### config.mk
export PLATFORM = asap7
export DESIGN_NAME = pipe_stage_buf
export DESIGN_NICKNAME = d
export VERILOG_FILES = /design/src/rtl/pipe_stage_buf.sv
export SDC_FILE = /design/constraint.sdc
export NUM_CORES = 1
export LEC_CHECK = 0
export ABC_AREA = 1
export BUFFER_PORTS_ARGS = -buffer_cell BUFx2_ASAP7_75t_R
export CAP_MARGIN = 10
export CORE_MARGIN = 1
export CORE_UTILIZATION = 53
export CORNER = BC
export DETAILED_ROUTE_END_ITERATION = 8
export PLACE_DENSITY = 0.77
export SLEW_MARGIN = 25
export SYNTH_ARGS = -nofsm -noshare
export SYNTH_HDL_FRONTEND = slang
export SYNTH_SLANG_ARGS = --single-unit
export TNS_END_PERCENT = 1
### constraint.sdc
# times in ps, capacitances in fF
create_clock -name clk -period 377 [get_ports clk]
set_input_delay 94.25 -clock clk [delete_from_list [all_inputs] [get_ports clk]]
set_output_delay 94.25 -clock clk [all_outputs]
set_load 5 [all_outputs]
### src/rtl/pipe_stage_buf.sv
`default_nettype none
// ============================================================================
// pipe_stage_buf : valid/ready inter-stage register, optional 2-entry skid,
//                  hold/flush control and a saturating flush-drop counter.
// Revision 1.0
// ============================================================================
module pipe_stage_buf #(
  parameter int                DATA_W      = 32,
  parameter int                PC_W        = 32,
  parameter logic [DATA_W-1:0] BUBBLE_DATA = '0,
  parameter int                SKID        = 1,
  parameter int                CNT_W       = 8
) (
  input  logic              clk,
  input  logic              rst_n,
  input  logic              in_valid,
  output logic              in_ready,
  input  logic [DATA_W-1:0] in_data,
  input  logic [PC_W-1:0]   in_pc,
  output logic              out_valid,
  input  logic              out_ready,
  output logic [DATA_W-1:0] out_data,
  output logic [PC_W-1:0]   out_pc,
  input  logic              hold,
  input  logic              flush,
  output logic [1:0]        occupancy,
  output logic [CNT_W-1:0]  drop_cnt
);

  logic              r_m_valid;
  logic [DATA_W-1:0] r_m_data;
  logic [PC_W-1:0]   r_m_pc;
  logic              w_s_valid;
  logic [DATA_W-1:0] w_s_data;
  logic [PC_W-1:0]   w_s_pc;
  logic [CNT_W-1:0]  r_drop_cnt;
  logic              w_up_fire;
  logic              w_dn_fire;
  logic [1:0]        w_drop_inc;
  logic [CNT_W:0]    w_drop_sum;

  assign w_dn_fire = r_m_valid & out_ready & ~hold;
  assign w_up_fire = in_valid & in_ready;

  generate
    if (SKID != 0) begin : g_skid
      logic              r_s_valid;
      logic [DATA_W-1:0] r_s_data;
      logic [PC_W-1:0]   r_s_pc;

      // S only fills while M is stalled, so it always holds the younger entry.
      always_ff @(posedge clk or negedge rst_n) begin
        if (!rst_n) begin
          r_s_valid <= 1'b0;
          r_s_data  <= '0;
          r_s_pc    <= '0;
        end else if (flush || w_dn_fire) begin
          r_s_valid <= 1'b0;
        end else if (r_m_valid && w_up_fire) begin
          r_s_valid <= 1'b1;
          r_s_data  <= in_data;
          r_s_pc    <= in_pc;
        end
      end

      assign in_ready  = ~r_s_valid;
      assign w_s_valid = r_s_valid;
      assign w_s_data  = r_s_data;
      assign w_s_pc    = r_s_pc;
    end else begin : g_no_skid
      assign in_ready  = ~r_m_valid | (out_ready & ~hold);
      assign w_s_valid = 1'b0;
      assign w_s_data  = '0;
      assign w_s_pc    = '0;
    end
  endgenerate

  always_ff @(posedge clk or negedge rst_n) begin
    if (!rst_n) begin
      r_m_valid <= 1'b0;
      r_m_data  <= '0;
      r_m_pc    <= '0;
    end else if (flush) begin
      r_m_valid <= 1'b0;
    end else if (!r_m_valid || w_dn_fire) begin
      if (w_s_valid) begin
        r_m_data <= w_s_data;
        r_m_pc   <= w_s_pc;
      end else if (w_up_fire) begin
        r_m_valid <= 1'b1;
        r_m_data  <= in_data;
        r_m_pc    <= in_pc;
      end else begin
        r_m_valid <= 1'b0;
      end
    end
  end

  // An entry leaving via dn_fire during a flush belongs to downstream, not dropped.
  assign w_drop_inc = {1'b0, r_m_valid & ~w_dn_fire} + {1'b0, w_s_valid} + {1'b0, w_up_fire};
  assign w_drop_sum = {1'b0, r_drop_cnt} + {{(CNT_W-1){1'b0}}, w_drop_inc};

  always_ff @(posedge clk or negedge rst_n) begin
    if (!rst_n) begin
      r_drop_cnt <= '0;
    end else if (flush) begin
      r_drop_cnt <= w_drop_sum[CNT_W] ? {CNT_W{1'b1}} : w_drop_sum[CNT_W-1:0];
    end
  end

  assign out_valid = r_m_valid;
  assign out_data  = r_m_valid ? r_m_data : BUBBLE_DATA;
  assign out_pc    = r_m_valid ? r_m_pc : '0;
  assign occupancy = {1'b0, r_m_valid} + {1'b0, w_s_valid};
  assign drop_cnt  = r_drop_cnt;

endmodule
`default_nettype wire
==> results.sh, run 1 <==
export IMPL_status="finished clean"
export IMPL_core_area_um2=222
export IMPL_synth_cell_types=25
export IMPL_fillers=1248
export IMPL_synth_seq_cells=138
export IMPL_cts_tree="done"
export IMPL_finalCritPeriodShare_pct=91.5
export IMPL_die_w_um=17.0
export IMPL_num_io_pins=146
export IMPL_place_congestion=0.535
export IMPL_cp_top_family="buffers and inverters"
export IMPL_first_pass_iters=4
export IMPL_worst_path_buf_inv=2
export IMPL_rsz0062_at_grt="false"
export IMPL_drive_above_1_share_pct=17.4
export IMPL_ys_seq_area_share_pct=43.8
export IMPL_yosysWarningCount=1
export IMPL_htreeDepth=4
export IMPL_max_stage_delay_ps=50
export IMPL_grt_pass1_vias=7826
export IMPL_cp_cell_sequence="BUFx6f -> NOR2x1 -> BUFx2"
export IMPL_final_max_slew_viol_count=0
export IMPL_die_y_um=17.0
export IMPL_initial_core_util_pct=53.7
export IMPL_netlist_area_leader_share_pct=43.8
export IMPL_end_kind="output port"
export IMPL_powerDensity_nw_per_um2=15200
export IMPL_pre_cts_slack_ps=45.5
export IMPL_drc=0
export IMPL_cp_arrival_ps=251
export IMPL_cp_slowest_cell="DFFASRHQNx1"
export IMPL_finalClockSkew_ps=3.35
export IMPL_cp_max_fo=52
export IMPL_area_growth_pct=17.3
export IMPL_drt_total_wl_mm=2.22
export IMPL_final_common_cell="OAI21x1"
export IMPL_wl_per_cell_um=1.74
export IMPL_final_cell_mix="OAI21x1 (261), INVx1 (204), BUFx2 (144), DFFASRHQNx1 (138), TIEHIx1 (138)"
export IMPL_comb_power_share_pct=37.0
export IMPL_fmax_mhz=2900
export IMPL_insertedDiodeCount=0
export IMPL_portBuffers=145
export IMPL_ir_worst_vdd_uv=4670
export IMPL_ant_nets=0
export IMPL_syn_area_per_cell_um2=0.132
export IMPL_cts_buffers=17
export IMPL_p_seq_share_pct=37.2
export IMPL_grt_pass1_wl_mm=3.67
export IMPL_grt_ovfl_total=0
export IMPL_setup_viol=0
export IMPL_hold_viol=0
export IMPL_grtUsageTotal_pct=9.79
export IMPL_cellLeakagePower_uw=0.0574
export IMPL_fin_nets=1229
export IMPL_start_kind="flop"
export IMPL_cts_sinks=138
export IMPL_grt_max_degree=74
export IMPL_relSlewSlack_pct=38.4
export IMPL_internal_power_uw=1290
export IMPL_cts_setup_buffers=0
export IMPL_yosysTopAreaCell="DFFASRHQNx1"
export IMPL_worstSetupPathType="flop to output port"
export IMPL_root_buffer="BUFx4"
export IMPL_p_switching_uw=842
export IMPL_rows=55
export IMPL_dieArea_um2=289
export IMPL_hp_class="input port to asynchronous set/reset pin"
export IMPL_via_count=8041
export IMPL_clockBufferDepth=2
export IMPL_required_ps=283
export IMPL_syn_cell_area_um2=119
export IMPL_dp_final_hpwl_mm=1.50
export IMPL_swShare_pct=39.5
export IMPL_clk_latency_ps=60
export IMPL_drt_initial_drc_count=75
export IMPL_power_share_clock_pct=25.8
export IMPL_synthTopCellsByArea="DFFASRHQNx1 (44%), OAI21x1 (26%), NOR2x1 (9.8%)"
export IMPL_worstMarginPinSlew_ps=197
export IMPL_period_needed_ps=345
export IMPL_drv_cap=0
export IMPL_fin_ws_ps=31.9
export IMPL_cts_hold_buf=0
export IMPL_tns_ps=0
export IMPL_viasPerCell=6.29
export IMPL_cts_resized=0
export IMPL_clk_pin_slew_ps=12
export IMPL_synthCells=905
power by group through the flow:
stage                     combinational [uW]  sequential [uW]  clock [uW]
final                                    788              793         550
after global routing                     832              802         572
after CTS                                790              794         556
after detailed placement                 788              803           0
after global placement                   778              800           0
after floorplan                          672              792           0
final timing paths:
| kind | slack [ps] | depth (start not counted) | endpoint | from |
|---|---|---|---|---|
| max | 32 | 3 | out_data[14] | out_valid$_DFFE_PN0P_ |
| min | 45 | 1 | r_m_data[5]$_DFFE_PN0P_ | rst_n |
| max reg2reg | 92 | 6 | g_skid.r_s_pc[17]$_DFFE_PN0P_ | out_valid$_DFFE_PN0P_ |
| min reg2reg | 45 | 3 | g_skid.r_s_data[24]$_DFFE_PN0P_ | g_skid.r_s_data[24]$_DFFE_PN0P_ |
| max in group asynchronous | 231 | 2 | g_skid.r_s_data[0]$_DFFE_PN0P_ | rst_n |
| min in group clk | 45 | 3 | g_skid.r_s_data[24]$_DFFE_PN0P_ | g_skid.r_s_data[24]$_DFFE_PN0P_ |
worst reg2reg max path: cells and delay by family (launching register included):
family	cells	stage delay, ps
AO/OA/AOI/OAI	3	117
buffers and inverters	3	110
flip-flops	1	51
synthesized netlist by cell type, drive strengths merged:
| master | n |
|---|---|
| NAND2 | 14 |
| DFFASRHQN | 138 |
| NOR3 | 1 |
| OR2 | 3 |
| AO21 | 66 |
| AND3 | 1 |
| BUF | 64 |
| AND2 | 2 |
| NAND3 | 2 |
| OA21 | 1 |
| AOI21 | 5 |
| TIEHI | 1 |
| XOR2 | 3 |
| INV | 207 |
| FA | 2 |
| NOR2 | 134 |
| OAI21 | 261 |
sequential cells by signal, indices dropped and copies added, names as in the netlist:
| register | count |
|---|---|
| g_skid.r_s_data | 32 |
| g_skid.r_s_pc | 32 |
| r_m_data | 32 |
| r_m_pc | 32 |
| drop_cnt | 8 |
| g_skid.r_s_valid | 1 |
| out_valid | 1 |
logic make-up after synthesis:
family                   after synthesis  synth area share [%]
AO/OA/AOI/OAI                        333                  30.9
flip-flops                           138                  43.8
XOR/XNOR                               3                 0.403
adder cells (fa/ha/maj)                2                 0.342
other                                  1                0.0366
AND/OR/NAND/NOR                      157                  11.8
buffers and inverters                271                  12.7
area by class of cell:
type / count / area [um^2] / share of cell area, %
sequential: 138 / 52.3 / 37.4
inverter: 207 / 9.11 / 6.51
timing repair buffer: 160 / 12.5 / 8.92
clock buffer: 21 / 4.18 / 2.99
multi-input combinational: 495 / 51.9 / 37.1
clock inverter: 9 / 0.758 / 0.542
tie: 138 / 6.04 / 4.31
tap: 110 / 3.21 / 2.29
metal layers:
layer	wire length [um]	global-route usage [%]	vias to the layer above
M3	1150	20.4	459
M4	234	2.78	90
M5	77	2.66	0
M6	0	0	0
M2	763	22.1	4341
M7	0	0	-
M1	-	-	3151
metrics by stage:
stage | power, uW | hold slack [ps] | utilization, % | instances | area, um^2
floorplan | 1460 | 43.9 | - | 1042 | 125
global placement | 1580 | 44.8 | 60.8 | 1248 | 135
detailed placement | 1590 | 45.1 | 60.8 | 1248 | 135
CTS | 2140 | 43.3 | 63.0 | 1278 | 140
global route | 2210 | 41.9 | 63.0 | 1278 | 140
finish | 2130 | 44.7 | 63.0 | 1278 | 140
Note: power is estimated with default switching activity, not from simulation.
==> run 2, diff against run 1 <==
--- a/config.mk
+++ b/config.mk
@@ -5,7 +5,6 @@
 export SDC_FILE = /design/constraint.sdc
 export NUM_CORES = 1
 export LEC_CHECK = 0
-export ABC_AREA = 1
 export BUFFER_PORTS_ARGS = -buffer_cell BUFx2_ASAP7_75t_R
 export CAP_MARGIN = 10
 export CORE_MARGIN = 1
==> results.sh, run 2 <==
export IMPL_status="finished clean"
export IMPL_ff2ff_setup_slack_ps=94
export IMPL_yosysWarningCount=1
export IMPL_cellLeakagePower_uw=0.0650
export IMPL_final_cell_mix="BUFx2 (146), INVx1 (141), DFFASRHQNx1 (138), TIEHIx1 (138), OA21x2 (130)"
export IMPL_grt_pass1_wl_mm=3.68
export IMPL_insertedDiodeCount=0
export IMPL_synth_seq_cells=138
export IMPL_seq_area_um2=52.3
export IMPL_drc=0
export IMPL_die_w_um=16.4
export IMPL_drv_cap=0
export IMPL_clk_latency_ps=62
export IMPL_wl_per_cell_um=1.92
export IMPL_synth_compound_area_share_pct=18.2
export IMPL_hp_class="flop to flop"
export IMPL_async_flop_share_pct=100
export IMPL_setup_viol=0
export IMPL_grtUsageTotal_pct=10.7
export IMPL_final_max_slew_viol_count=0
export IMPL_route_m4_wl_um=285
export IMPL_cts_setup_buffers=0
export IMPL_multi_input_area_um2=45.7
export IMPL_hold_path_end="drop_cnt[0]$_DFFE_PN0P_"
export IMPL_final_core_util_pct=63.6
export IMPL_portBuffers=145
export IMPL_dieArea_um2=270
export IMPL_cts_buffers=17
export IMPL_drive_above_1_share_pct=36.6
export IMPL_finalClockSkew_ps=3.56
export IMPL_end_kind="output port"
export IMPL_powerDensity_nw_per_um2=15500
export IMPL_netlist_area_leader_share_pct=47.4
export IMPL_grt_pass1_vias=7541
export IMPL_start_kind="flop"
export IMPL_grt_max_degree=71
export IMPL_core_area_um2=206
export IMPL_yosys_area_share_simple_pct=22.5
export IMPL_fin_nets=1161
export IMPL_initial_core_util_pct=53.7
export IMPL_synth_flop_cell="DFFASRHQNx1"
export IMPL_yosys_top_cells_count="INVx1 (141), DFFASRHQNx1 (138), OA21x2 (130)"
export IMPL_ant_nets=0
export IMPL_layout_cell_area_non_filler_um2=131
export IMPL_yosysTopAreaCell="DFFASRHQNx1"
export IMPL_worstSetupPathType="flop to output port"
export IMPL_die_y_um=16.4
export IMPL_reg2reg_from="g_skid.r_s_valid$_DFFE_PN0P_"
export IMPL_rr_endpoint="r_m_pc[23]$_DFFE_PN0P_"
export IMPL_wl_m3_mm=1.14
export IMPL_ys_seq_area_share_pct=47.4
export IMPL_placedInstanceArea_um2=126
export IMPL_synth_cell_types=29
export IMPL_hold_viol=0
export IMPL_rsz0062_at_grt="false"
export IMPL_clk_pin_slew_ps=12
export IMPL_via_count=8120
export IMPL_syn_area_per_cell_um2=0.132
export IMPL_period_needed_ps=339
export IMPL_required_ps=283
export IMPL_yosysMostFrequentCell="INVx1"
export IMPL_worstMarginPinSlew_ps=171
export IMPL_viasPerCell=6.72
export IMPL_cts_sinks=138
export IMPL_cts_resized=0
export IMPL_htreeDepth=4
export IMPL_synthTopCellsByArea="DFFASRHQNx1 (47%), OA21x2 (12%), OR3x1 (10%)"
export IMPL_synth_comb_area_leader="simple AND/OR/NAND/NOR gates"
export IMPL_min_from="drop_cnt[0]$_DFFE_PN0P_"
export IMPL_cp_arrival_ps=245
export IMPL_synthXorXnorAreaFrac_pct=0.290
export IMPL_place_congestion=0.541
export IMPL_fin_cells=1208
export IMPL_drt_initial_drc_count=148
export IMPL_m2Wirelength_um=799
export IMPL_drt_total_wl_mm=2.32
export IMPL_relSlewSlack_pct=46.5
export IMPL_root_buffer="BUFx4"
export IMPL_place_inst=1176
export IMPL_cp_max_fo=70
export IMPL_syn_cell_area_um2=110
export IMPL_clockBufferDepth=2
export IMPL_rows=53
export IMPL_ir_worst_vdd_uv=4870
export IMPL_grt_ovfl_total=0
export IMPL_ff2ff_path_depth=6
export IMPL_cts_hold_buf=0
export IMPL_finalCritPeriodShare_pct=90.0
export IMPL_cts_tree="done"
export IMPL_fillers=1184
export IMPL_num_io_pins=146
export IMPL_dp_final_hpwl_mm=1.43
export IMPL_fmax_mhz=2950
export IMPL_tns_ps=0
export IMPL_min_path_cells=1
export IMPL_synthCells=838
export IMPL_final_common_cell="BUFx2"
export IMPL_synthAdderAreaFrac_pct=0.370
export IMPL_area_growth_pct=18.4
export IMPL_first_pass_iters=4
## run 2: layout make-up
class,instances,area share (%)
sequential,138,40.0
multi-input combinational,490,34.9
timing repair buffer,160,9.23
inverter,144,4.86
tie,138,4.62
clock buffer,21,3.00
tap,106,2.36
clock inverter,11,0.959
## run 2: worst max-delay path, cell delays in order (launching register included)
cell         delay, ps
DFFASRHQNx1         48
BUFx3               60
XOR2x2              44
BUFx2               19
## run 2: cell families (layout without fill, tap and decap cells)
group / Yosys count / count (layout)
compound gates: 205 / 205
flops: 138 / 138
fa+ha+maj: 2 / 2
simple gates: 281 / 281
xor+xnor: 2 / 2
buf+inv: 209 / 336
other cells: 1 / 138
## run 2: per-layer routing
| layer | GRT usage (%) | part of all wire (%) | vias to the layer above |
|---|---|---|---|
| M1 | - | - | 3024 |
| M2 | 24.2 | 34 | 4381 |
| M3 | 21.4 | 49 | 601 |
| M4 | 3.48 | 12 | 112 |
| M5 | 3.42 | 4.4 | 2 |
| M6 | 0 | 0 | 0 |
| M7 | 0 | 0 | - |
## run 2: stage by stage
step / power, uW / hold slack [ps] / worst slack [ps]
6_report: 2030 / 39.9 / 37.8
2_1_floorplan: 1370 / 37.2 / 23.5
4_1_cts: 2040 / 39.9 / 36.9
5_1_grt: 2090 / 41.3 / 27.3
3_3_place_gp: 1480 / 39.4 / 44.4
3_5_place_dp: 1490 / 39.7 / 40.6
## run 2: worst max-delay path by stage
stage / from / end / slack, ps
finish: g_skid.r_s_valid$_DFFE_PN0P_ / occupancy[0] / 38
global route: g_skid.r_s_valid$_DFFE_PN0P_ / occupancy[0] / 27
CTS: g_skid.r_s_valid$_DFFE_PN0P_ / occupancy[0] / 37
detailed placement: hold / drop_cnt[7]$_DFFE_PN0P_ / 41
global placement: hold / drop_cnt[7]$_DFFE_PN0P_ / 44
floorplan: hold / drop_cnt[7]$_DFFE_PN0P_ / 24
## run 2: power by group
part           internal (uW)  switching [uW]
Sequential               730            92.8
Clock                    306             242
Combinational            311             346
Total                   1350             681
==> run 3, diff against run 2 <==
--- a/config.mk
+++ b/config.mk
@@ -7,11 +7,11 @@
 export LEC_CHECK = 0
 export BUFFER_PORTS_ARGS = -buffer_cell BUFx2_ASAP7_75t_R
 export CAP_MARGIN = 10
-export CORE_MARGIN = 1
 export CORE_UTILIZATION = 53
 export CORNER = BC
 export DETAILED_ROUTE_END_ITERATION = 8
 export PLACE_DENSITY = 0.77
+export RECOVER_POWER = 100
 export SLEW_MARGIN = 25
 export SYNTH_ARGS = -nofsm -noshare
 export SYNTH_HDL_FRONTEND = slang
==> constraint.sdc (replaced) <==
# times in ps, capacitances in fF
create_clock -name clk -period 400 [get_ports clk]
set_input_delay 100 -clock clk [delete_from_list [all_inputs] [get_ports clk]]
set_output_delay 100 -clock clk [all_outputs]
set_load 5 [all_outputs]
==> results.sh, run 3 (same netlist as run 2, synthesis figures left out) <==
export IMPL_status="finished clean"
export IMPL_ant_nets=0
export IMPL_viasPerCell=6.68
export IMPL_worst_path_buf_inv=2
export IMPL_tns_ps=0
export IMPL_cp_arrival_ps=241
export IMPL_grtUsageTotal_pct=10.5
export IMPL_num_io_pins=146
export IMPL_cts_resized=0
export IMPL_grt_pass1_wl_mm=3.66
export IMPL_fin_nets=1160
export IMPL_dp_final_hpwl_mm=1.40
export IMPL_initial_core_util_pct=53.7
export IMPL_ir_worst_vdd_uv=4560
export IMPL_grt_pass1_vias=7451
export IMPL_area_growth_pct=18.2
export IMPL_hp_class="flop to flop"
export IMPL_drive_above_1_share_pct=36.3
export IMPL_portBuffers=145
export IMPL_multi_input_area_um2=45.7
export IMPL_drc=0
export IMPL_drt_total_wl_mm=2.29
export IMPL_finalCritPeriodShare_pct=85.2
export IMPL_startpoint="g_skid.r_s_valid$_DFFE_PN0P_"
export IMPL_root_buffer="BUFx4"
export IMPL_place_congestion=0.548
export IMPL_reg2reg_from="g_skid.r_s_valid$_DFFE_PN0P_"
export IMPL_cp_slowest_cell="BUFx3"
export IMPL_min_path_cells=1
export IMPL_drv_cap=0
export IMPL_min_from="r_m_pc[23]$_DFFE_PN0P_"
export IMPL_clk_latency_ps=61
export IMPL_final_cell_mix="BUFx2 (153), INVx1 (143), DFFASRHQNx1 (138), TIEHIx1 (138), OA21x2 (130)"
export IMPL_finalClockSkew_ps=3.60
export IMPL_worstMarginPinSlew_ps=243
export IMPL_period_needed_ps=341
export IMPL_clockBufferDepth=2
export IMPL_cp_top_family="buffers and inverters"
export IMPL_htreeDepth=4
export IMPL_powerDensity_nw_per_um2=14900
export IMPL_rsz0062_at_grt="false"
export IMPL_seq_area_um2=52.3
export IMPL_core_area_um2=206
export IMPL_setup_viol=0
export IMPL_wl_per_cell_um=1.90
export IMPL_start_kind="flop"
export IMPL_final_core_util_pct=63.5
export IMPL_end_kind="output port"
export IMPL_cts_tree="done"
export IMPL_final_max_slew_viol_count=0
export IMPL_grt_ovfl_total=0
export IMPL_cellLeakagePower_uw=0.0650
export IMPL_cts_buffers=17
export IMPL_insertedDiodeCount=0
export IMPL_cts_sinks=138
export IMPL_die_w_um=16.4
export IMPL_first_pass_iters=4
export IMPL_fillers=1144
export IMPL_clk_pin_slew_ps=11
export IMPL_via_count=8052
export IMPL_cp_depth=3
export IMPL_cts_setup_buffers=0
export IMPL_grt_max_degree=71
export IMPL_cts_hold_buf=0
export IMPL_fmax_mhz=2930
export IMPL_required_ps=300
export IMPL_relSlewSlack_pct=24.0
export IMPL_dieArea_um2=270
export IMPL_cp_max_fo=70
export IMPL_hold_viol=0
export IMPL_die_y_um=16.4
export IMPL_final_common_cell="BUFx2"
export IMPL_drt_initial_drc_count=200
export IMPL_ff2ff_path_depth=6
export IMPL_cp_cell_sequence="BUFx3 -> XOR2x2 -> BUFx2"
export IMPL_worstSetupPathType="flop to output port"
export IMPL_rows=53
export IMPL_max_stage_delay_ps=58
## run 3: cell types whose count changed in the layout (fill, tap and decap cells not counted), sizes merged
| cell | previous run | this run |
|---|---|---|
| INV | 154 | 151 |
| CKINVDC | 1 | 0 |
| BUF | 181 | 183 |
## run 3: through the flow
step | power [uW] | hold WS (ps) | instances | setup WS (ps) | cell area, um^2
global placement | 1400 | 39.4 | 1175 | 61.7 | 125
floorplan | 1290 | 37.2 | 975 | 40.8 | 116
finish | 1950 | 40.2 | 1206 | 59.2 | 131
CTS | 1950 | 40.0 | 1206 | 57.3 | 131
detailed placement | 1400 | 39.8 | 1175 | 58.2 | 125
global route | 2000 | 40.9 | 1206 | 47.7 | 131
## run 3: report_power, final
| group | internal (uW) | switching, uW |
|---|---|---|
| Sequential | 689 | 87.0 |
| Clock | 338 | 214 |
| Combinational | 293 | 325 |
## run 3: cell type report
| cell class | instances | share of cell area [%] |
|---|---|---|
| sequential | 138 | 40.1 |
| multi-input combinational | 490 | 35.0 |
| timing repair buffer | 159 | 9.00 |
| inverter | 144 | 4.85 |
| tie | 138 | 4.62 |
| clock buffer | 24 | 3.62 |
| tap | 106 | 2.37 |
| clock inverter | 7 | 0.469 |
## run 3: per-layer routing
| metal | wire length (um) | vias up | track usage (%) | share of wire [%] |
|---|---|---|---|---|
| M7 | 0 | - | 0 | 0 |
| M6 | 0 | 0 | 0 | 0 |
| M5 | 85 | 0 | 2.94 | 3.7 |
| M4 | 289 | 90 | 3.37 | 13 |
| M3 | 1100 | 542 | 20.6 | 48 |
| M2 | 816 | 4399 | 25.1 | 36 |
| M1 | - | 3021 | - | - |
## run 3: worst paths after layout
| kind | end | slack (ps) |
|---|---|---|
| worst max register to register | r_m_pc[23]$_DFFE_PN0P_ | 88 |
| worst min register to register | r_m_pc[23]$_DFFE_PN0P_ | 40 |
| max in group asynchronous | g_skid.r_s_pc[0]$_DFFE_PN0P_ | 181 |
| worst max-delay path | occupancy[0] | 59 |
| min in group asynchronous | r_m_pc[19]$_DFFE_PN0P_ | 73 |
| worst min-delay path | r_m_pc[23]$_DFFE_PN0P_ | 40 |
## run 3: worst reg2reg max path, delay by kind of cell (launching register included)
kind / cells / stage delay [ps]
AOI/OAI and AO/OA: 1 / 7
buffers and inverters: 3 / 163
and+or+nand+nor: 2 / 79
DFF: 1 / 48
